<file path="config.mk">
export PLATFORM = asap7
export DESIGN_NAME = unsigned_seq_ctrl
export DESIGN_NICKNAME = d
export VERILOG_FILES = /design/src/rtl/unsigned_seq_ctrl.sv
export SDC_FILE = /design/constraint.sdc
export NUM_CORES = 1
export LEC_CHECK = 0
export BUFFER_PORTS_ARGS = -buffer_cell BUFx3_ASAP7_75t_R
export CAP_MARGIN = 40
export CORE_UTILIZATION = 35
export CORNER = TC
export CTS_BUF_LIST = BUFx4_ASAP7_75t_R BUFx8_ASAP7_75t_R
export DETAILED_ROUTE_END_ITERATION = 12
export PLACE_DENSITY = 0.64
export SLEW_MARGIN = 0
export SYNTH_ARGS = -nofsm -noshare
export SYNTH_HDL_FRONTEND = slang
export SYNTH_SLANG_ARGS = --single-unit
</file>
<file path="constraint.sdc">
# times in ps, capacitances in fF
create_clock -name clk -period 810 [get_ports clk]
set_clock_uncertainty 20 [all_clocks]
set_input_delay 81 -clock clk [delete_from_list [all_inputs] [get_ports clk]]
set_output_delay 81 -clock clk [all_outputs]
set_load 1 [all_outputs]
</file>
<file path="src/rtl/unsigned_seq_ctrl.sv">
// ============================================================================
// Module      : unsigned_seq_ctrl
// Description : Two-requester sequential unsigned arithmetic unit.
//               - add/sub finish one cycle after acceptance.
//               - mul uses a shift-add loop of WIDTH iterations.
//               - div uses a restoring shift-subtract loop of WIDTH iterations.
//               Only one operation is in flight at a time. The result is held
//               until the consumer accepts it.
// Revision    : 1.0 - initial release
// ----------------------------------------------------------------------------
// Configuration macro:
//   UNSIGNED_SEQ_RR_EN  defined   -> round-robin arbitration between requesters
//                       undefined -> fixed priority, req0 wins
// ----------------------------------------------------------------------------
// Ports:
//   clk, rst_n                    clock, asynchronous active-low reset
//   reqN_valid_i / reqN_ready_o   request handshake for requester N (0/1)
//   reqN_a_i, reqN_b_i            unsigned operands
//   reqN_op_i                     00 add, 01 sub, 10 mul, 11 div
//   resp_valid_o / resp_ready_i   response handshake
//   resp_id_o                     requester that issued the result
//   resp_lo_o, resp_hi_o          result low / high words
//   resp_err_o                    divide by zero
//   busy_o                        unit is not idle
// ============================================================================
`default_nettype none

module unsigned_seq_ctrl #(
  parameter int WIDTH = 32
) (
  input  logic             clk,
  input  logic             rst_n,
  input  logic             req0_valid_i,
  output logic             req0_ready_o,
  input  logic [WIDTH-1:0] req0_a_i,
  input  logic [WIDTH-1:0] req0_b_i,
  input  logic [1:0]       req0_op_i,
  input  logic             req1_valid_i,
  output logic             req1_ready_o,
  input  logic [WIDTH-1:0] req1_a_i,
  input  logic [WIDTH-1:0] req1_b_i,
  input  logic [1:0]       req1_op_i,
  output logic             resp_valid_o,
  input  logic             resp_ready_i,
  output logic             resp_id_o,
  output logic [WIDTH-1:0] resp_lo_o,
  output logic [WIDTH-1:0] resp_hi_o,
  output logic             resp_err_o,
  output logic             busy_o
);

  localparam int CW = (WIDTH > 1) ? $clog2(WIDTH) : 1;
  localparam logic [CW-1:0] LAST_CNT = CW'(WIDTH - 1);

  localparam logic [1:0] OP_ADD = 2'b00;
  localparam logic [1:0] OP_SUB = 2'b01;
  localparam logic [1:0] OP_MUL = 2'b10;

  typedef enum logic [1:0] {
    S_IDLE = 2'd0,
    S_ITER = 2'd1,
    S_DONE = 2'd2
  } state_e;

  state_e           state_q, state_d;
  logic [CW-1:0]    cnt_q, cnt_d;
  // Shared working registers:
  //   mul: {acc_hi, acc_lo} is the partial product, multiplier shifts out of acc_lo
  //   div: acc_hi is the partial remainder, acc_lo shifts dividend out / quotient in
  // Once the loop completes they hold the final result words directly.
  logic [WIDTH-1:0] acc_hi_q, acc_hi_d;
  logic [WIDTH-1:0] acc_lo_q, acc_lo_d;
  logic [WIDTH-1:0] opnd_q, opnd_d;      // multiplicand or divisor
  logic             is_div_q, is_div_d;
  logic             id_q, id_d;
  logic             err_q, err_d;

  // --------------------------------------------------------------------------
  // Arbitration
  // --------------------------------------------------------------------------
  logic grant;

`ifdef UNSIGNED_SEQ_RR_EN
  logic last_grant_q, last_grant_d;

  always_comb begin
    if (req0_valid_i && req1_valid_i) begin
      grant = ~last_grant_q;
    end else begin
      grant = ~req0_valid_i;
    end
  end
`else
  always_comb begin
    grant = ~req0_valid_i;
  end
`endif

  // Readies are gated by rst_n so that both read 0 while reset is held,
  // even though the state register already sits in IDLE.
  assign req0_ready_o = rst_n && (state_q == S_IDLE) && !grant && req0_valid_i;
  assign req1_ready_o = rst_n && (state_q == S_IDLE) &&  grant && req1_valid_i;

  logic             accept;
  logic [WIDTH-1:0] sel_a;
  logic [WIDTH-1:0] sel_b;
  logic [1:0]       sel_op;

  assign accept = req0_ready_o | req1_ready_o;
  assign sel_a  = grant ? req1_a_i  : req0_a_i;
  assign sel_b  = grant ? req1_b_i  : req0_b_i;
  assign sel_op = grant ? req1_op_i : req0_op_i;

  // --------------------------------------------------------------------------
  // Single-cycle datapath (add / sub)
  // --------------------------------------------------------------------------
  logic [WIDTH:0] add_sum;
  logic [WIDTH:0] sub_diff;

  assign add_sum  = {1'b0, sel_a} + {1'b0, sel_b};
  // Top bit of the extended difference is the borrow (a < b).
  assign sub_diff = {1'b0, sel_a} - {1'b0, sel_b};

  // --------------------------------------------------------------------------
  // Iterative datapath step
  // --------------------------------------------------------------------------
  logic [WIDTH:0]   mul_sum;
  logic [WIDTH-1:0] mul_hi_nxt;
  logic [WIDTH-1:0] mul_lo_nxt;

  // Add the multiplicand when the current multiplier LSB is set, then shift the
  // whole {hi, lo} pair right by one, catching the carry in the top bit.
  assign mul_sum    = {1'b0, acc_hi_q} + (acc_lo_q[0] ? {1'b0, opnd_q} : '0);
  assign mul_hi_nxt = mul_sum[WIDTH:1];
  assign mul_lo_nxt = {mul_sum[0], acc_lo_q[WIDTH-1:1]};

  logic [WIDTH:0]   div_shift;
  logic             div_ge;
  logic [WIDTH-1:0] div_diff;
  logic [WIDTH-1:0] div_rem_nxt;
  logic [WIDTH-1:0] div_quo_nxt;

  // The remainder is always below the divisor, so the shifted value fits in
  // WIDTH+1 bits and the difference (when taken) fits in WIDTH bits.
  assign div_shift   = {acc_hi_q, acc_lo_q[WIDTH-1]};
  assign div_ge      = (div_shift >= {1'b0, opnd_q});
  assign div_diff    = div_shift[WIDTH-1:0] - opnd_q;
  assign div_rem_nxt = div_ge ? div_diff : div_shift[WIDTH-1:0];
  assign div_quo_nxt = {acc_lo_q[WIDTH-2:0], div_ge};

  // --------------------------------------------------------------------------
  // Next-state logic
  // --------------------------------------------------------------------------
  always_comb begin
    state_d  = state_q;
    cnt_d    = cnt_q;
    acc_hi_d = acc_hi_q;
    acc_lo_d = acc_lo_q;
    opnd_d   = opnd_q;
    is_div_d = is_div_q;
    id_d     = id_q;
    err_d    = err_q;
`ifdef UNSIGNED_SEQ_RR_EN
    last_grant_d = last_grant_q;
`endif

    unique case (state_q)
      S_IDLE: begin
        if (accept) begin
          id_d  = grant;
          err_d = 1'b0;
          cnt_d = '0;
`ifdef UNSIGNED_SEQ_RR_EN
          last_grant_d = grant;
`endif
          unique case (sel_op)
            OP_ADD: begin
              acc_lo_d = add_sum[WIDTH-1:0];
              acc_hi_d = {{(WIDTH-1){1'b0}}, add_sum[WIDTH]};
              state_d  = S_DONE;
            end
            OP_SUB: begin
              acc_lo_d = sub_diff[WIDTH-1:0];
              acc_hi_d = {{(WIDTH-1){1'b0}}, sub_diff[WIDTH]};
              state_d  = S_DONE;
            end
            OP_MUL: begin
              acc_hi_d = '0;
              acc_lo_d = sel_b;
              opnd_d   = sel_a;
              is_div_d = 1'b0;
              state_d  = S_ITER;
            end
            default: begin
              if (sel_b == '0) begin
                acc_lo_d = '1;
                acc_hi_d = sel_a;
                err_d    = 1'b1;
                state_d  = S_DONE;
              end else begin
                acc_hi_d = '0;
                acc_lo_d = sel_a;
                opnd_d   = sel_b;
                is_div_d = 1'b1;
                state_d  = S_ITER;
              end
            end
          endcase
        end
      end

      S_ITER: begin
        if (is_div_q) begin
          acc_hi_d = div_rem_nxt;
          acc_lo_d = div_quo_nxt;
        end else begin
          acc_hi_d = mul_hi_nxt;
          acc_lo_d = mul_lo_nxt;
        end
        if (cnt_q == LAST_CNT) begin
          cnt_d   = '0;
          state_d = S_DONE;
        end else begin
          cnt_d = cnt_q + CW'(1);
        end
      end

      S_DONE: begin
        if (resp_ready_i) begin
          state_d = S_IDLE;
        end
      end

      default: begin
        state_d = S_IDLE;
      end
    endcase
  end

  // --------------------------------------------------------------------------
  // State registers
  // --------------------------------------------------------------------------
  always_ff @(posedge clk or negedge rst_n) begin
    if (!rst_n) begin
      state_q  <= S_IDLE;
      cnt_q    <= '0;
      acc_hi_q <= '0;
      acc_lo_q <= '0;
      opnd_q   <= '0;
      is_div_q <= 1'b0;
      id_q     <= 1'b0;
      err_q    <= 1'b0;
    end else begin
      state_q  <= state_d;
      cnt_q    <= cnt_d;
      acc_hi_q <= acc_hi_d;
      acc_lo_q <= acc_lo_d;
      opnd_q   <= opnd_d;
      is_div_q <= is_div_d;
      id_q     <= id_d;
      err_q    <= err_d;
    end
  end

`ifdef UNSIGNED_SEQ_RR_EN
  // Starts at 1 so requester 0 wins the first contested grant after reset.
  always_ff @(posedge clk or negedge rst_n) begin
    if (!rst_n) begin
      last_grant_q <= 1'b1;
    end else begin
      last_grant_q <= last_grant_d;
    end
  end
`endif

  // --------------------------------------------------------------------------
  // Outputs
  // --------------------------------------------------------------------------
  assign resp_valid_o = (state_q == S_DONE);
  assign busy_o       = (state_q != S_IDLE);
  assign resp_id_o    = id_q;
  assign resp_lo_o    = acc_lo_q;
  assign resp_hi_o    = acc_hi_q;
  assign resp_err_o   = err_q;

endmodule

`default_nettype wire

</file>
Word-level counts from Yosys, hierarchy flattened
Cells that the tools add are included.
{ "classes": {"n_reduce_logical": 16, "n_lt_le_gt_ge": 1, "bitwise_logic": 3, "mux": 30, "n_addsub": 5, "n_eq_ne": 9} }
{ "ops": {"columns": ["operator", "count"], "rows": [
  ["$mux W32", 11],
  ["$pmux W32 S2", 3],
  ["$pmux W32 S3", 2],
  ["$add A32 B32 Y33", 2],
  ["$ge A33 B32 Y1", 1],
  ["$sub A32 B32 Y33", 1],
  ["$logic_not A32 Y1", 1],
  ["$sub A32 B32 Y32", 1],
  ["$mux W2", 5],
  ["$mux W5", 2],
  ["$pmux W5 S2", 1],
  ["$pmux W2 S3", 1],
  ["$add A5 B1 Y5 const B", 1],
  ["$eq A5 B5 Y1 const B", 1],
  ["$logic_and A1 B1 Y1", 5],
  ["$eq A2 B1 Y1 const B", 2],
  ["$eq A2 B2 Y1 const B", 2],
  ["$logic_not A2 Y1", 2],
  ["$ne A2 B1 Y1 const B", 2],
  ["$ne A2 B2 Y1 const B", 2],
  ["$pmux W2 S2", 1],
  ["$reduce_and A2 Y1", 2],
  ["$reduce_and A4 Y1", 1],
  ["$reduce_bool A2 Y1", 2],
  ["7 further kinds", 10]
]} }
{ "totals": {"elab_cells": 72, "out_inout_bits": 70, "regBits": 106} }

Longest topological paths before layout
Gate-level depths: netlist of run 1.
{ "logic_depth": {"word_depth": 7, "ltp_mapped": 19, "mapped_depth_nobuf": 15} }

Least setup slack after synthesis of run 1
Ideal clock, no wire load.
{ "synth_timing": {"path_type": "register to register", "start": "register acc_lo_q[0] (netlist: resp_lo_o[0])", "end": "register acc_hi_q[21] (netlist: resp_hi_o[21])", "arrival_ps": 661.3, "path_slack_ps": 109.9, "synth_period_minus_slack_ps": 700.1, "path_buffers": 6, "stages_incl_launch_ff": 20, "cell_sequence": "DFFASRHQNx1 BUFx2 BUFx2 BUFx2 BUFx2 BUFx2 BUFx2 OR3x1 FAx1 INVx1 OR4x1 OA21x2 AND3x1 OA211x2 OA31x2 OA21x2 OA21x2 XNOR2x2 AO22x1 OA22x2"} }
{ "synth_via": {"elab_chain_cells": 4} }
{ "synth_lines": {"columns": ["item", "line", "rtl"], "rows": [
  ["start, declared", "72", "logic [WIDTH-1:0] acc_lo_q, acc_lo_d;"],
  ["start signal, assigned", "257", "acc_lo_q <= acc_lo_d;"],
  ["$mux W32", "133", "assign mul_sum = {1'b0, acc_hi_q} + (acc_lo_q[0] ? {1'b0, opnd_q} : '0);"],
  ["$add A32 B32 Y33", "133", null],
  ["$mux W32", "213", "if (is_div_q) begin"],
  ["$pmux W32 S2", "167", "unique case (state_q)"],
  ["end signal, assigned", "256", "acc_hi_q <= acc_hi_d;"],
  ["end, declared", "71", "logic [WIDTH-1:0] acc_hi_q, acc_hi_d;"]
]} }
No other way between the ends.
A chain may end at the register's enable or synchronous reset.

Worst setup path in the final report of run 1
{ "layout_timing": {"start": "input req0_valid_i", "end": "register opnd_q[25]"} }
{ "layout_via": {"elab_chain_cells": 5, "elab_cells_between_ends": 19, "cone_classes": "3 x eq/ne; 5 x mux; 3 x bitwise; 8 x reduce/logical"} }
{ "layout_lines": {"columns": ["item", "line", "rtl"], "rows": [
  ["start, declared", "33", "input logic req0_valid_i,"],
  ["branches (longest 5 deep; another with $mux W32)", null, null],
  ["end signal, assigned", "258", "opnd_q <= opnd_d;"],
  ["end, declared", "73", "logic [WIDTH-1:0] opnd_q, opnd_d;"]
]} }
Parallel ways; which one is timed is not known. The select of a mux whose other input is x is not followed.

==> impl_summary.log, run 1 <==
[metrics] Die Span Y: 31.14 microns
[metrics] status: complete, no violations
[metrics] number of synthesis warnings: 1
[metrics] Avg WL per Cell: 3.179 microns
[metrics] WS Path Type: input port to flop
[metrics] global-route wire length before repair: 13700 microns
[metrics] RSZ-0062 raised after global routing: false
[metrics] ranking of synthesized cells by instance count: 325 x AO21x1_ASAP7_75t_R, 253 x AND2x2_ASAP7_75t_R, 198 x XNOR2x2_ASAP7_75t_R
[metrics] number of setup buffers added after CTS: 0
[metrics] DP Wirelength: 7715 microns
[metrics] Final Util: 37.88%
[metrics] actual slew at the worst max-slew pin: 229.4 ps
[metrics] Worst path top cell family by delay: simple AND/OR/NAND/NOR gates
[metrics] Cell variety after synth: 50
[metrics] total I/O pin count: 207
[metrics] type of origin of the critical path: input port
[metrics] Data required, critical path: 844 ps
[metrics] Critical path buffers and inverters: 4
[metrics] post-synthesis cell area: 297.3 sq um
[metrics] wire length the detailed router placed on M2: 3732 microns
[metrics] total of flip-flops plus latches after synthesis: 106
[metrics] Slew Limit Headroom: 28.30%
[metrics] Std-Cell Rows: 107
[metrics] Port-buffer cells: 206
[metrics] slowest cell delay on critical path: 105 ps
[metrics] sequential-to-total area share from yosys stat: 13.52%
[metrics] clock tree from TritonCTS: done
[metrics] async set-reset flop share out of synthesis: 100.0%
[metrics] worst path cell trace: BUFx3 -> INVx4 -> BUFx6f -> BUFx3 -> OR3x1 -> AND2x2 -> OR3x1 -> OR5x1 -> AND3x1 -> OA211x2 -> AO21x1
[metrics] Setup TNS Final: 0 ps
[metrics] number of CTS-inserted buffers: 9
[metrics] weighted congestion reported at the end of routability-driven placement: 0.6229
[metrics] remaining global-route overflow: 0
[metrics] cells taking the most area after synthesis: DFFASRHQNx1_ASAP7_75t_R 14%, XNOR2x2_ASAP7_75t_R 11%, AO21x1_ASAP7_75t_R 9.6%
[metrics] Maximum Capacitance Violations: 0
[metrics] antenna diode count: 0
[metrics] pwr/cell area: 8989 nW/um^2
[metrics] CP max-delay cell: AND3x1_ASAP7_75t_R
[metrics] most repeated cell in the gate-level netlist after synthesis: AO21x1_ASAP7_75t_R
[metrics] total count of hold-check failures in the final report: 0
[metrics] number of pins with negative max-slew slack in the final report: 0
[metrics] predominant post-synthesis flop cell: DFFASRHQNx1_ASAP7_75t_R
[metrics] first-pass iteration count of the detailed router: 6
[metrics] final cell count without fillers: 3018
[metrics] Max Freq: 1471 MHz
[metrics] total routing usage reported by global routing: 11.44%
[metrics] critical-path maximum fanout: 54
[metrics] WL M3: 4317 microns
[metrics] Clock Sinks: 106
[metrics] Area Overhead vs Synth: 7.156%
[metrics] critical hold path startpoint: resp_ready_i
[metrics] via count: 26545
[metrics] post-placement setup slack: 79.92 ps
[metrics] worst path setup slack after routing: 130.4 ps
[metrics] Hold Buf Count CTS: 0
[metrics] H-tree depth reported by CTS: 3
[metrics] data arrival time of the critical path: 713 ps
[metrics] total core area: 840.9 sq um
[metrics] detailed-route vias per instance: 8.796
[metrics] Final #Nets: 2886
[metrics] DR iter-0 viols: 820
[metrics] cell type contributing the most total cell area after synthesis: DFFASRHQNx1_ASAP7_75t_R
[metrics] total instance count after detailed placement: 3002
[metrics] floorplan die width: 31.14 microns
[metrics] Period minus WS final: 679.6 ps
[metrics] insertion delay to the later sink of the worst-skew pair: 63 ps
[metrics] Total Routed Length: 9593 microns
[metrics] number of cells upsized or downsized after cts: 0
[metrics] M4 wire len: 1377 microns
[metrics] worst setup path startpoint: req0_valid_i
[metrics] pin count of the biggest net entering global routing: 55
[metrics] Max rail drop VDD: 3.230 mV
[metrics] kind of path behind the tightest hold check: input port to flop
[metrics] part of the cycle the worst path needs: 83.90%
[metrics] worst reg2reg startpoint: resp_hi_o[6]$_DFFE_PN0P_
[metrics] share of layout cells above drive strength 1: 44.80%
[metrics] kind of end point of the critical path: flop
[metrics] die area: 969.8 sq um
[metrics] final setup vio count: 0
[metrics] DRT antenna net count: 0
[metrics] cell at the root of the clock tree: BUFx8_ASAP7_75t_R
[metrics] CTS Buffer Depth: 2
[metrics] number of global-route vias before repair: 21850
[metrics] reported leakage power: 0.2398 uW
[metrics] starting density of the core: 35.35%
[metrics] fraction of synthesized cell area taken by the top area cell type: 13.52%
[metrics] cell count after synthesis: 2584
[metrics] post-CTS clock slew at the launch and capture registers of the worst setup and hold paths: 23 ps
[metrics] post-detailed-route DRC marker count: 0
[metrics] average footprint of a synthesized cell: 0.1150 sq um
-- state kept, by name, summed over array words and instances, names as in the netlist --
signal / count
cnt_q: 5
is_div_q: 1
opnd_q: 32
resp_err_o: 1
resp_hi_o: 32
resp_id_o: 1
resp_lo_o: 32
state_q: 2
-- layout make-up --
type / count / area [sq um]
Clock buffer: 10 / 1.750
Clock inverter: 6 / 1.327
Fill cell: 4353 / 522.3
Inverter: 158 / 7.100
Multi-Input combinational cell: 2129 / 234.3
Sequential cell: 106 / 40.18
Tap cell: 268 / 7.815
Tie cell: 106 / 4.636
Timing Repair Buffer: 235 / 21.43
-- metrics by stage --
| step | hold WS, ps | total power [uW] | area, sq um |
|---|---|---|---|
| floorplan | 36.13 | 2410 | 301.9 |
| global placement | 38.28 | 2722 | 314.7 |
| detailed placement | 38.81 | 2730 | 315.5 |
| CTS | 18.22 | 2844 | 318.5 |
| global route | 18.62 | 2957 | 318.5 |
| finish | 20.44 | 2863 | 318.5 |
-- final timing paths --
path / end / slack, ps / cells past startpoint
worst max register to register: resp_hi_o[28]$_DFFE_PN0P_ / 139 / 11
worst min-delay path: state_q[1]$_DFFE_PN0P_ / 20 / 3
max in group asynchronous: resp_hi_o[14]$_DFFE_PN0P_ / 656 / 3
worst min register to register: resp_id_o$_DFFE_PN0P_ / 38 / 1
worst max-delay path: opnd_q[25]$_DFFE_PN0P_ / 130 / 11
min in group asynchronous: cnt_q[1]$_DFFE_PN0P_ / 30 / 2
-- metal layers --
layer	share of wire, %	GRT usage, %
M7	0	0
M6	0	0
M5	1.7	1.578
M4	14	3.261
M3	45	21.32
M2	39	29.66
-- cell families (layout without fill, tap and decap cells) --
group | Yosys count | after routing | synth area share [%]
compound gates | 909 | 909 | 34.62
xor+xnor | 245 | 245 | 13.24
fa+ha+maj | 73 | 73 | 3.321
buf+inv | 348 | 409 | 7.656
flops | 106 | 106 | 13.52
other cells | 1 | 106 | 0.01471
simple gates | 902 | 902 | 27.62
-- layout by cell type, fill, tap and decap left out, types with 8 or more instances in the layout --
master	instances
XNOR2x2_ASAP7_75t_R	198
NAND3x1_ASAP7_75t_R	8
AO211x2_ASAP7_75t_R	8
DFFASRHQNx1_ASAP7_75t_R	106
AOI22x1_ASAP7_75t_R	21
OR2x2_ASAP7_75t_R	83
OR3x1_ASAP7_75t_R	96
OR5x1_ASAP7_75t_R	29
OA21x2_ASAP7_75t_R	140
AO221x1_ASAP7_75t_R	34
AO22x1_ASAP7_75t_R	31
AOI211x1_ASAP7_75t_R	20
AND3x1_ASAP7_75t_R	61
NOR2x1_ASAP7_75t_R	87
MAJx2_ASAP7_75t_R	69
AO31x2_ASAP7_75t_R	9
AND4x1_ASAP7_75t_R	40
BUFx8_ASAP7_75t_R	10
TIEHIx1_ASAP7_75t_R	106
OAI21x1_ASAP7_75t_R	35
BUFx3_ASAP7_75t_R	228
OA211x2_ASAP7_75t_R	128
XOR2x2_ASAP7_75t_R	42
AND2x2_ASAP7_75t_R	253
AO32x1_ASAP7_75t_R	22
AOI21x1_ASAP7_75t_R	80
AO21x1_ASAP7_75t_R	324
INVx1_ASAP7_75t_R	147
INVx2_ASAP7_75t_R	10
AOI221x1_ASAP7_75t_R	12
OR4x1_ASAP7_75t_R	41
NAND2x1_ASAP7_75t_R	193
OA22x2_ASAP7_75t_R	14
-- worst register-to-register path, stage by stage (launching register included) --
cell                     delay, ps
DFFASRHQNx1_ASAP7_75t_R        105
INVx1_ASAP7_75t_R               49
OA211x2_ASAP7_75t_R             55
AO21x1_ASAP7_75t_R              26
AO32x1_ASAP7_75t_R              38
AOI21x1_ASAP7_75t_R             37
AOI211x1_ASAP7_75t_R            64
OR2x2_ASAP7_75t_R               96
OA211x2_ASAP7_75t_R             92
XNOR2x1_ASAP7_75t_R             24
OA211x2_ASAP7_75t_R             34
AOI221x1_ASAP7_75t_R            15
-- power by group --
group / switching (uW) / internal [uW] / total [uW]
logic: 1090 / 1190 / 2280
registers: 200 / 272 / 472
clock network: 64.5 / 47.7 / 112
total: 1350 / 1510 / 2860
Note: power is estimated with default switching activity, not from simulation.
==> inputs of run 2 (changes only) <==
PLACE_DENSITY = 0.66   (was 0.64)
clock period = 550 ps   (was 810 ps; I/O delays follow)
==> run 2 against run 1 <==
Cell count is 4.9% higher. Via count rose by 1.1%. Largest cell class unchanged. Die area unchanged. Critical path type is now flop to flop. Sequential share of layout area is 0.52 points lower. Count of clock-buffer cells in the layout stayed put.
==> impl_summary.log, run 2 (synthesis results as in run 1) <==
[metrics] status: complete, no violations
[metrics] insertion delay to the later sink of the worst-skew pair: 62 ps (about the same)
[metrics] Max rail drop VDD: 4.639 mV (+44%)
[metrics] Max Freq: 1888 MHz
[metrics] Clock Sinks: 106 (unchanged)
[metrics] total I/O pin count: 207 (unchanged)
[metrics] via count: 26841 (+1.1%)
[metrics] Total Routed Length: 9562 microns (-0.32%)
[metrics] CTS Buffer Depth: 2 (unchanged)
[metrics] Slew Limit Headroom: 50.19% (+22 points)
[metrics] kind of path behind the tightest hold check: input port to flop
[metrics] clock tree from TritonCTS: done
[metrics] post-CTS clock slew at the launch and capture registers of the worst setup and hold paths: 23 ps (about the same)
[metrics] Avg WL per Cell: 3.019 microns (-5.0%)
[metrics] most common cell after layout, fill and taps aside: BUFx3_ASAP7_75t_R
[metrics] Hold Path Cell Cnt: 4 (+1)
[metrics] Die Span Y: 31.14 microns (unchanged)
[metrics] number of pins with negative max-slew slack in the final report: 0 (unchanged)
[metrics] weighted congestion reported at the end of routability-driven placement: 0.6236 (+0.11%)
[metrics] antenna diode count: 0 (unchanged)
[metrics] worst reg2reg startpoint: resp_lo_o[0]$_DFFE_PN0P_
[metrics] floorplan die width: 31.14 microns (unchanged)
[metrics] depth of the worst register-to-register path: 13 (+2)
[metrics] Area Overhead vs Synth: 11.77%
[metrics] critical-path maximum fanout: 78 (+44%)
[metrics] type of origin of the critical path: flop
[metrics] slack of the worst reg-to-reg path: 20 ps (-119 ps)
[metrics] remaining global-route overflow: 0 (unchanged)
[metrics] Data required, critical path: 573 ps (-270 ps)
[metrics] cell at the root of the clock tree: BUFx8_ASAP7_75t_R
[metrics] total power draw: 4345 uW (+52%)
[metrics] Filler Cell Count: 4431 (+1.8%)
[metrics] total routing usage reported by global routing: 11.44% (about the same)
[metrics] die area: 969.8 sq um (unchanged)
[metrics] share of layout cells above drive strength 1: 47.67% (+2.9 points)
[metrics] WL M3: 4320 microns (about the same)
[metrics] number of setup buffers added after CTS: 0 (unchanged)
[metrics] pwr/cell area: 13080 nW/um^2 (+45%)
[metrics] Maximum Capacitance Violations: 0 (unchanged)
[metrics] critical hold path startpoint: resp_ready_i
[metrics] DRT antenna net count: 0 (unchanged)
[metrics] starting density of the core: 35.35% (unchanged)
[metrics] endpoint with the worst hold slack: state_q[1]$_DFFE_PN0P_
[metrics] DP Wirelength: 7917 microns (+2.6%)
[metrics] detailed-route vias per instance: 8.475 (-3.6%)
[metrics] DR iter-0 viols: 667 (-19%)
[metrics] highest metal layer with signal wires: M5
[metrics] wire length the detailed router placed on M2: 3761 microns (+0.78%)
[metrics] final standard cell area without fillers: 332.2 sq um (+4.3%)
[metrics] part of the cycle the worst path needs: 96.33%
[metrics] kind of end point of the critical path: flop
[metrics] number of CTS-inserted buffers: 9 (unchanged)
[metrics] M4 wire len: 1329 microns (-3.5%)
[metrics] first-pass iteration count of the detailed router: 4 (-2)
[metrics] post-detailed-route DRC marker count: 0 (unchanged)
[metrics] placement-stage cell area: 329.1 sq um (+4.3%)
[metrics] Period minus WS final: 529.8 ps
[metrics] final setup vio count: 0 (unchanged)
[metrics] pin count of the biggest net entering global routing: 79 (+44%)
[metrics] RSZ-0062 raised after global routing: false
[metrics] leading cell types in the layout, fill and taps excluded: 355 x BUFx3_ASAP7_75t_R, 324 x AO21x1_ASAP7_75t_R, 253 x AND2x2_ASAP7_75t_R
[metrics] number of global-route vias before repair: 22416 (+2.6%)
[metrics] Port-buffer cells: 206 (unchanged)
[metrics] Std-Cell Rows: 107 (unchanged)
[metrics] data arrival time of the critical path: 553 ps (-160 ps)
[metrics] WS Path Type: flop to flop
[metrics] total core area: 840.9 sq um (unchanged)
[metrics] reg-to-reg critical path endpoint: resp_hi_o[29]$_DFFE_PN0P_
[metrics] global-route wire length before repair: 13760 microns (+0.44%)
[metrics] reported leakage power: 0.2592 uW (+8.1%)
[metrics] Final #Nets: 3035 (+5.2%)
[metrics] actual slew at the worst max-slew pin: 159.4 ps (-70.05 ps)
[metrics] total count of hold-check failures in the final report: 0 (unchanged)
[metrics] H-tree depth reported by CTS: 3 (unchanged)
-- run 2: worst max-delay path by stage --
| stage | from | endpoint | slack (ps) |
|---|---|---|---|
| 4_1_cts | resp_lo_o[0]$_DFFE_PN0P_ | resp_hi_o[29]$_DFFE_PN0P_ | 8 |
| 5_1_grt | resp_lo_o[0]$_DFFE_PN0P_ | resp_hi_o[29]$_DFFE_PN0P_ | 6 |
| 6_report | resp_lo_o[0]$_DFFE_PN0P_ | resp_hi_o[29]$_DFFE_PN0P_ | 20 |
| 3_3_place_gp | req0_valid_i | resp_lo_o[20]$_DFFE_PN0P_ | 8 |
| 2_1_floorplan | resp_lo_o[0]$_DFFE_PN0P_ | resp_hi_o[21]$_DFFE_PN0P_ | -41 |
| 3_5_place_dp | req0_valid_i | resp_lo_o[20]$_DFFE_PN0P_ | -0.4 |
-- run 2: stage by stage --
step	hold slack, ps	setup WS (ps)	utilization (%)	instances	setup TNS (ps)
floorplan	13.84	-41.34	-	2689	-233.7
global placement	38.26	8.445	39.08	3146	0
detailed placement	39.69	-0.4316	39.13	3147	-0.4316
CTS	8.237	7.718	39.51	3167	0
global route	8.533	6.333	39.51	3167	0
finish	9.406	20.20	39.51	3167	0
-- run 2: cell type report --
class,instances,area (sq um),area share [%]
inverters,158,7.115,2.142
well taps,268,7.815,2.352
flip-flops and latches,106,40.18,12.09
multi-input cells,2129,234.3,70.52
clock inverters,6,1.108,0.3335
tie cells,106,4.636,1.396
repair buffers,384,35.34,10.64
clock buffers,10,1.750,0.5266
-- run 2: worst max-delay path, cell delays in order (launching register included) --
cell and delay [ps]:
DFFASRHQNx1_ASAP7_75t_R 75, BUFx10_ASAP7_75t_R 44, INVx2_ASAP7_75t_R 33, BUFx3_ASAP7_75t_R 40
OA21x2_ASAP7_75t_R 25, OR3x1_ASAP7_75t_R 28, AND3x1_ASAP7_75t_R 21, OR2x2_ASAP7_75t_R 26
AO21x1_ASAP7_75t_R 22, OAI21x1_ASAP7_75t_R 26, AO221x1_ASAP7_75t_R 43, XNOR2x2_ASAP7_75t_R 39
AOI221x1_ASAP7_75t_R 17, AO21x1_ASAP7_75t_R 24
-- run 2: what timing repair did --
action,in CTS,in global routing
hold buffers,4,0
endpoints found under the hold margin,14,0
endpoints found under the setup margin,0,5
resized for setup,0,1
-- run 2: per-layer routing --
layer / vias to the layer above / track usage (%)
M1: 9730 / -
M2: 14895 / 29.72
M3: 2104 / 21.61
M4: 112 / 2.995
M5: 0 / 1.417
M6: 0 / 0
M7: - / 0
-- run 2: report_power, final --
part           total [uW]  leakage [uW]  switching (uW)  internal (uW)
clock                 166       0.00327            95.6           69.9
sequential            545        0.0185             145            399
combinational        3630         0.237            1770           1860
total                4340         0.259            2010           2330
==> inputs of run 3 (changes only) <==
CORE_ASPECT_RATIO = 0.6   (was unset)
==> run 3 against run 2 <==
First-iteration DRC count grew 13%. Routed wire length grew 4.2%. Sequential share of layout area is essentially flat. Die area grew 0.40%. Sequential power is essentially flat. Critical path type unchanged.
==> impl_summary.log, run 3 (synthesis results as in run 1) <==
[metrics] status: complete, no violations
[metrics] Critical path buffers and inverters: 3 (unchanged)
[metrics] fraction of power consumed by sequential logic: 12.4% (about the same)
[metrics] critical-path maximum fanout: 14 (-82%)
[metrics] Clock Sinks: 106 (unchanged)
[metrics] Hold Path Cell Cnt: 4 (unchanged)
[metrics] switching part of the total: 46.70% (+0.43 points)
[metrics] slack of the worst reg-to-reg path: 7 ps (-13 ps)
[metrics] relative contribution of combinational cells to total power: 83.9% (+0.2 points)
[metrics] most common cell after layout, fill and taps aside: BUFx3_ASAP7_75t_R
[metrics] leading cell types in the layout, fill and taps excluded: 361 x BUFx3_ASAP7_75t_R, 324 x AO21x1_ASAP7_75t_R, 253 x AND2x2_ASAP7_75t_R
[metrics] remaining global-route overflow: 0 (unchanged)
[metrics] type of origin of the critical path: flop
[metrics] Die Span Y: 24.57 microns (-21%)
[metrics] M4 demand-to-capacity share in global routing: 6.126% (+3.1 points)
[metrics] DRT antenna net count: 0 (unchanged)
[metrics] clock share of power: 3.7% (about the same)
[metrics] total number of cells along the worst setup path: 13 (unchanged)
[metrics] antenna diode count: 0 (unchanged)
[metrics] data arrival time of the critical path: 580 ps (+27 ps)
[metrics] first-pass iteration count of the detailed router: 4 (unchanged)
[metrics] CP max-delay cell: DFFASRHQNx1_ASAP7_75t_R
[metrics] WS Path Type: flop to flop
[metrics] Data required, critical path: 587 ps (+14 ps)
[metrics] total count of hold-check failures in the final report: 0 (unchanged)
[metrics] slowest cell delay on critical path: 82 ps (+7 ps)
[metrics] worst path cell trace: BUFx6f -> INVx2 -> AO221x1 -> OR4x1 -> OR4x1 -> OA221x2 -> OAI21x1 -> OR2x2 -> BUFx3 -> AND3x1 -> XNOR2x2 -> AND2x2 -> OA22x2
[metrics] Filler Cell Count: 4346 (-1.9%)
[metrics] number of cells upsized or downsized after cts: 0 (unchanged)
[metrics] post-detailed-route DRC marker count: 0 (unchanged)
[metrics] cell at the root of the clock tree: BUFx8_ASAP7_75t_R
[metrics] Area Overhead vs Synth: 11.33%
[metrics] reported leakage power: 0.2600 uW (+0.32%)
[metrics] Period minus WS final: 542.8 ps (+13.04 ps)
[metrics] die area: 973.7 sq um (+0.40%)
[metrics] RSZ-0062 raised after global routing: false
[metrics] Maximum Capacitance Violations: 0 (unchanged)
[metrics] Avg WL per Cell: 3.199 microns (+6.0%)
[metrics] actual slew at the worst max-slew pin: 201.1 ps (+41.75 ps)
[metrics] total I/O pin count: 207 (unchanged)
[metrics] DR iter-0 viols: 755 (+13%)
[metrics] DP Wirelength: 8232 microns (+4.0%)
[metrics] floorplan die width: 39.62 microns (+27%)
[metrics] worst slack on hold paths: 12.33 ps (+2.924 ps)
[metrics] final setup vio count: 0 (unchanged)
[metrics] starting density of the core: 35.29% (-0.058 points)
[metrics] global-route wire length before repair: 14220 microns (+3.4%)
[metrics] Final #Nets: 3043 (+0.26%)
[metrics] H-tree depth reported by CTS: 3 (unchanged)
[metrics] Setup TNS Final: 0 ps (unchanged)
[metrics] clock tree from TritonCTS: done
[metrics] kind of path behind the tightest hold check: input port to flop
[metrics] most crowded layer after global routing: M2
[metrics] total routing usage reported by global routing: 11.82% (+0.37 points)
[metrics] weighted congestion reported at the end of routability-driven placement: 0.6555 (+5.1%)
[metrics] CTS Buffer Depth: 2 (unchanged)
[metrics] number of pins with negative max-slew slack in the final report: 0 (unchanged)
[metrics] critical hold path startpoint: resp_ready_i
[metrics] via count: 27496 (+2.4%)
[metrics] detailed-route vias per instance: 8.827 (+4.2%)
[metrics] post-CTS clock slew at the launch and capture registers of the worst setup and hold paths: 24 ps (about the same)
[metrics] Max Freq: 1842 MHz (-2.4%)
[metrics] Slew Limit Headroom: 37.15% (-13 points)
[metrics] Total Routed Length: 9965 microns (+4.2%)
[metrics] insertion delay to the later sink of the worst-skew pair: 65 ps (+3 ps)
[metrics] Worst path top cell family by delay: simple AND/OR/NAND/NOR gates
[metrics] part of the cycle the worst path needs: 98.70% (+2.4 points)
[metrics] worst reg2reg startpoint: resp_hi_o[0]$_DFFE_PN0P_
[metrics] number of global-route vias before repair: 23308 (+4.0%)
[metrics] endpoint with the worst hold slack: state_q[1]$_DFFE_PN0P_
[metrics] kind of end point of the critical path: flop
[metrics] pwr/cell area: 13310 nW/um^2 (+1.8%)
[metrics] cell internal power dissipation: 2347 uW (+0.54%)
[metrics] M3 Resource Use GR: 20.02% (-1.6 points)
[metrics] cell seen most often among critical-path stages: OR4x1_ASAP7_75t_R
[metrics] total core area: 842.3 sq um (+0.16%)
[metrics] reg-to-reg critical path endpoint: resp_hi_o[16]$_DFFE_PN0P_
[metrics] pin count of the biggest net entering global routing: 94 (+19%)
[metrics] total power draw: 4404 uW (+1.4%)
[metrics] share of layout cells above drive strength 1: 47.78% (+0.11 points)
[metrics] Port-buffer cells: 206 (unchanged)
[metrics] depth of the worst register-to-register path: 13 (unchanged)
[metrics] switching power of the nets: 2057 uW (+2.3%)
[metrics] number of CTS-inserted buffers: 9 (unchanged)
[metrics] Max rail drop VDD: 5.443 mV (+17%)
[metrics] Std-Cell Rows: 83 (-22%)
[metrics] global-route M2 utilization: 30.62% (+0.91 points)
-- run 3: changes by cell type in the layout (fill, tap and decap cells not counted), sizes merged --
cell  change
BUF       +8
-- run 3: power groups by stage --
stage	combinational (uW)	clock [uW]	sequential, uW
floorplan	3080	0	491
global placement	3630	0	546
detailed placement	3650	0	548
CTS	3660	161	541
global route	3810	168	552
finish	3700	163	544
-- run 3: routing by layer --
metal  share of wire [%]  routed length (microns)  vias to the layer above
M5                   1.8                      179                        2
M1                     -                        -                     9746
M3                    41                     4114                     2474
M7                     0                        0                        -
M2                    38                     3817                    15047
M4                    19                     1851                      227
M6                 0.020                        2                        0
-- run 3: worst min-delay path: cells and delay by family --
kind,cells,cell delay [ps]
buffers and inverters,3,38
AO/OA/AOI/OAI,1,17
-- run 3: timing repair --
item / CTS / global route
hold buffers: 4 / 0
setup buffers: 0 / 0
hold endpoints to repair: 15 / 0
-- run 3: stage by stage --
step	util (%)	instances	setup slack [ps]	instance area, sq um
floorplan	-	2689	-41.34	302.9
CTS	39.29	3115	20.96	330.9
detailed placement	38.93	3095	7.604	327.9
finish	39.29	3115	7.160	330.9
global route	39.29	3115	1.825	330.9
global placement	38.93	3095	10.03	327.9
-- run 3: worst max-delay path by stage --
stage	startpoint	to
finish	resp_hi_o[0]$_DFFE_PN0P_	resp_hi_o[16]$_DFFE_PN0P_
CTS	resp_lo_o[31]$_DFFE_PN0P_	resp_hi_o[24]$_DFFE_PN0P_
floorplan	resp_lo_o[0]$_DFFE_PN0P_	resp_hi_o[21]$_DFFE_PN0P_
detailed placement	req0_valid_i	resp_lo_o[20]$_DFFE_PN0P_
global route	resp_hi_o[0]$_DFFE_PN0P_	resp_hi_o[29]$_DFFE_PN0P_
global placement	req0_valid_i	resp_lo_o[24]$_DFFE_PN0P_
-- run 3: layout make-up --
type	count	area, sq um	area share, %
Multi-Input combinational cell	2129	234.3	70.79
Clock inverter	6	0.9914	0.2996
Tie cell	106	4.636	1.401
Sequential cell	106	40.18	12.14
Clock buffer	10	1.750	0.5287
Inverter	158	7.100	2.146
Timing Repair Buffer	392	35.93	10.86
Tap cell	208	6.065	1.833
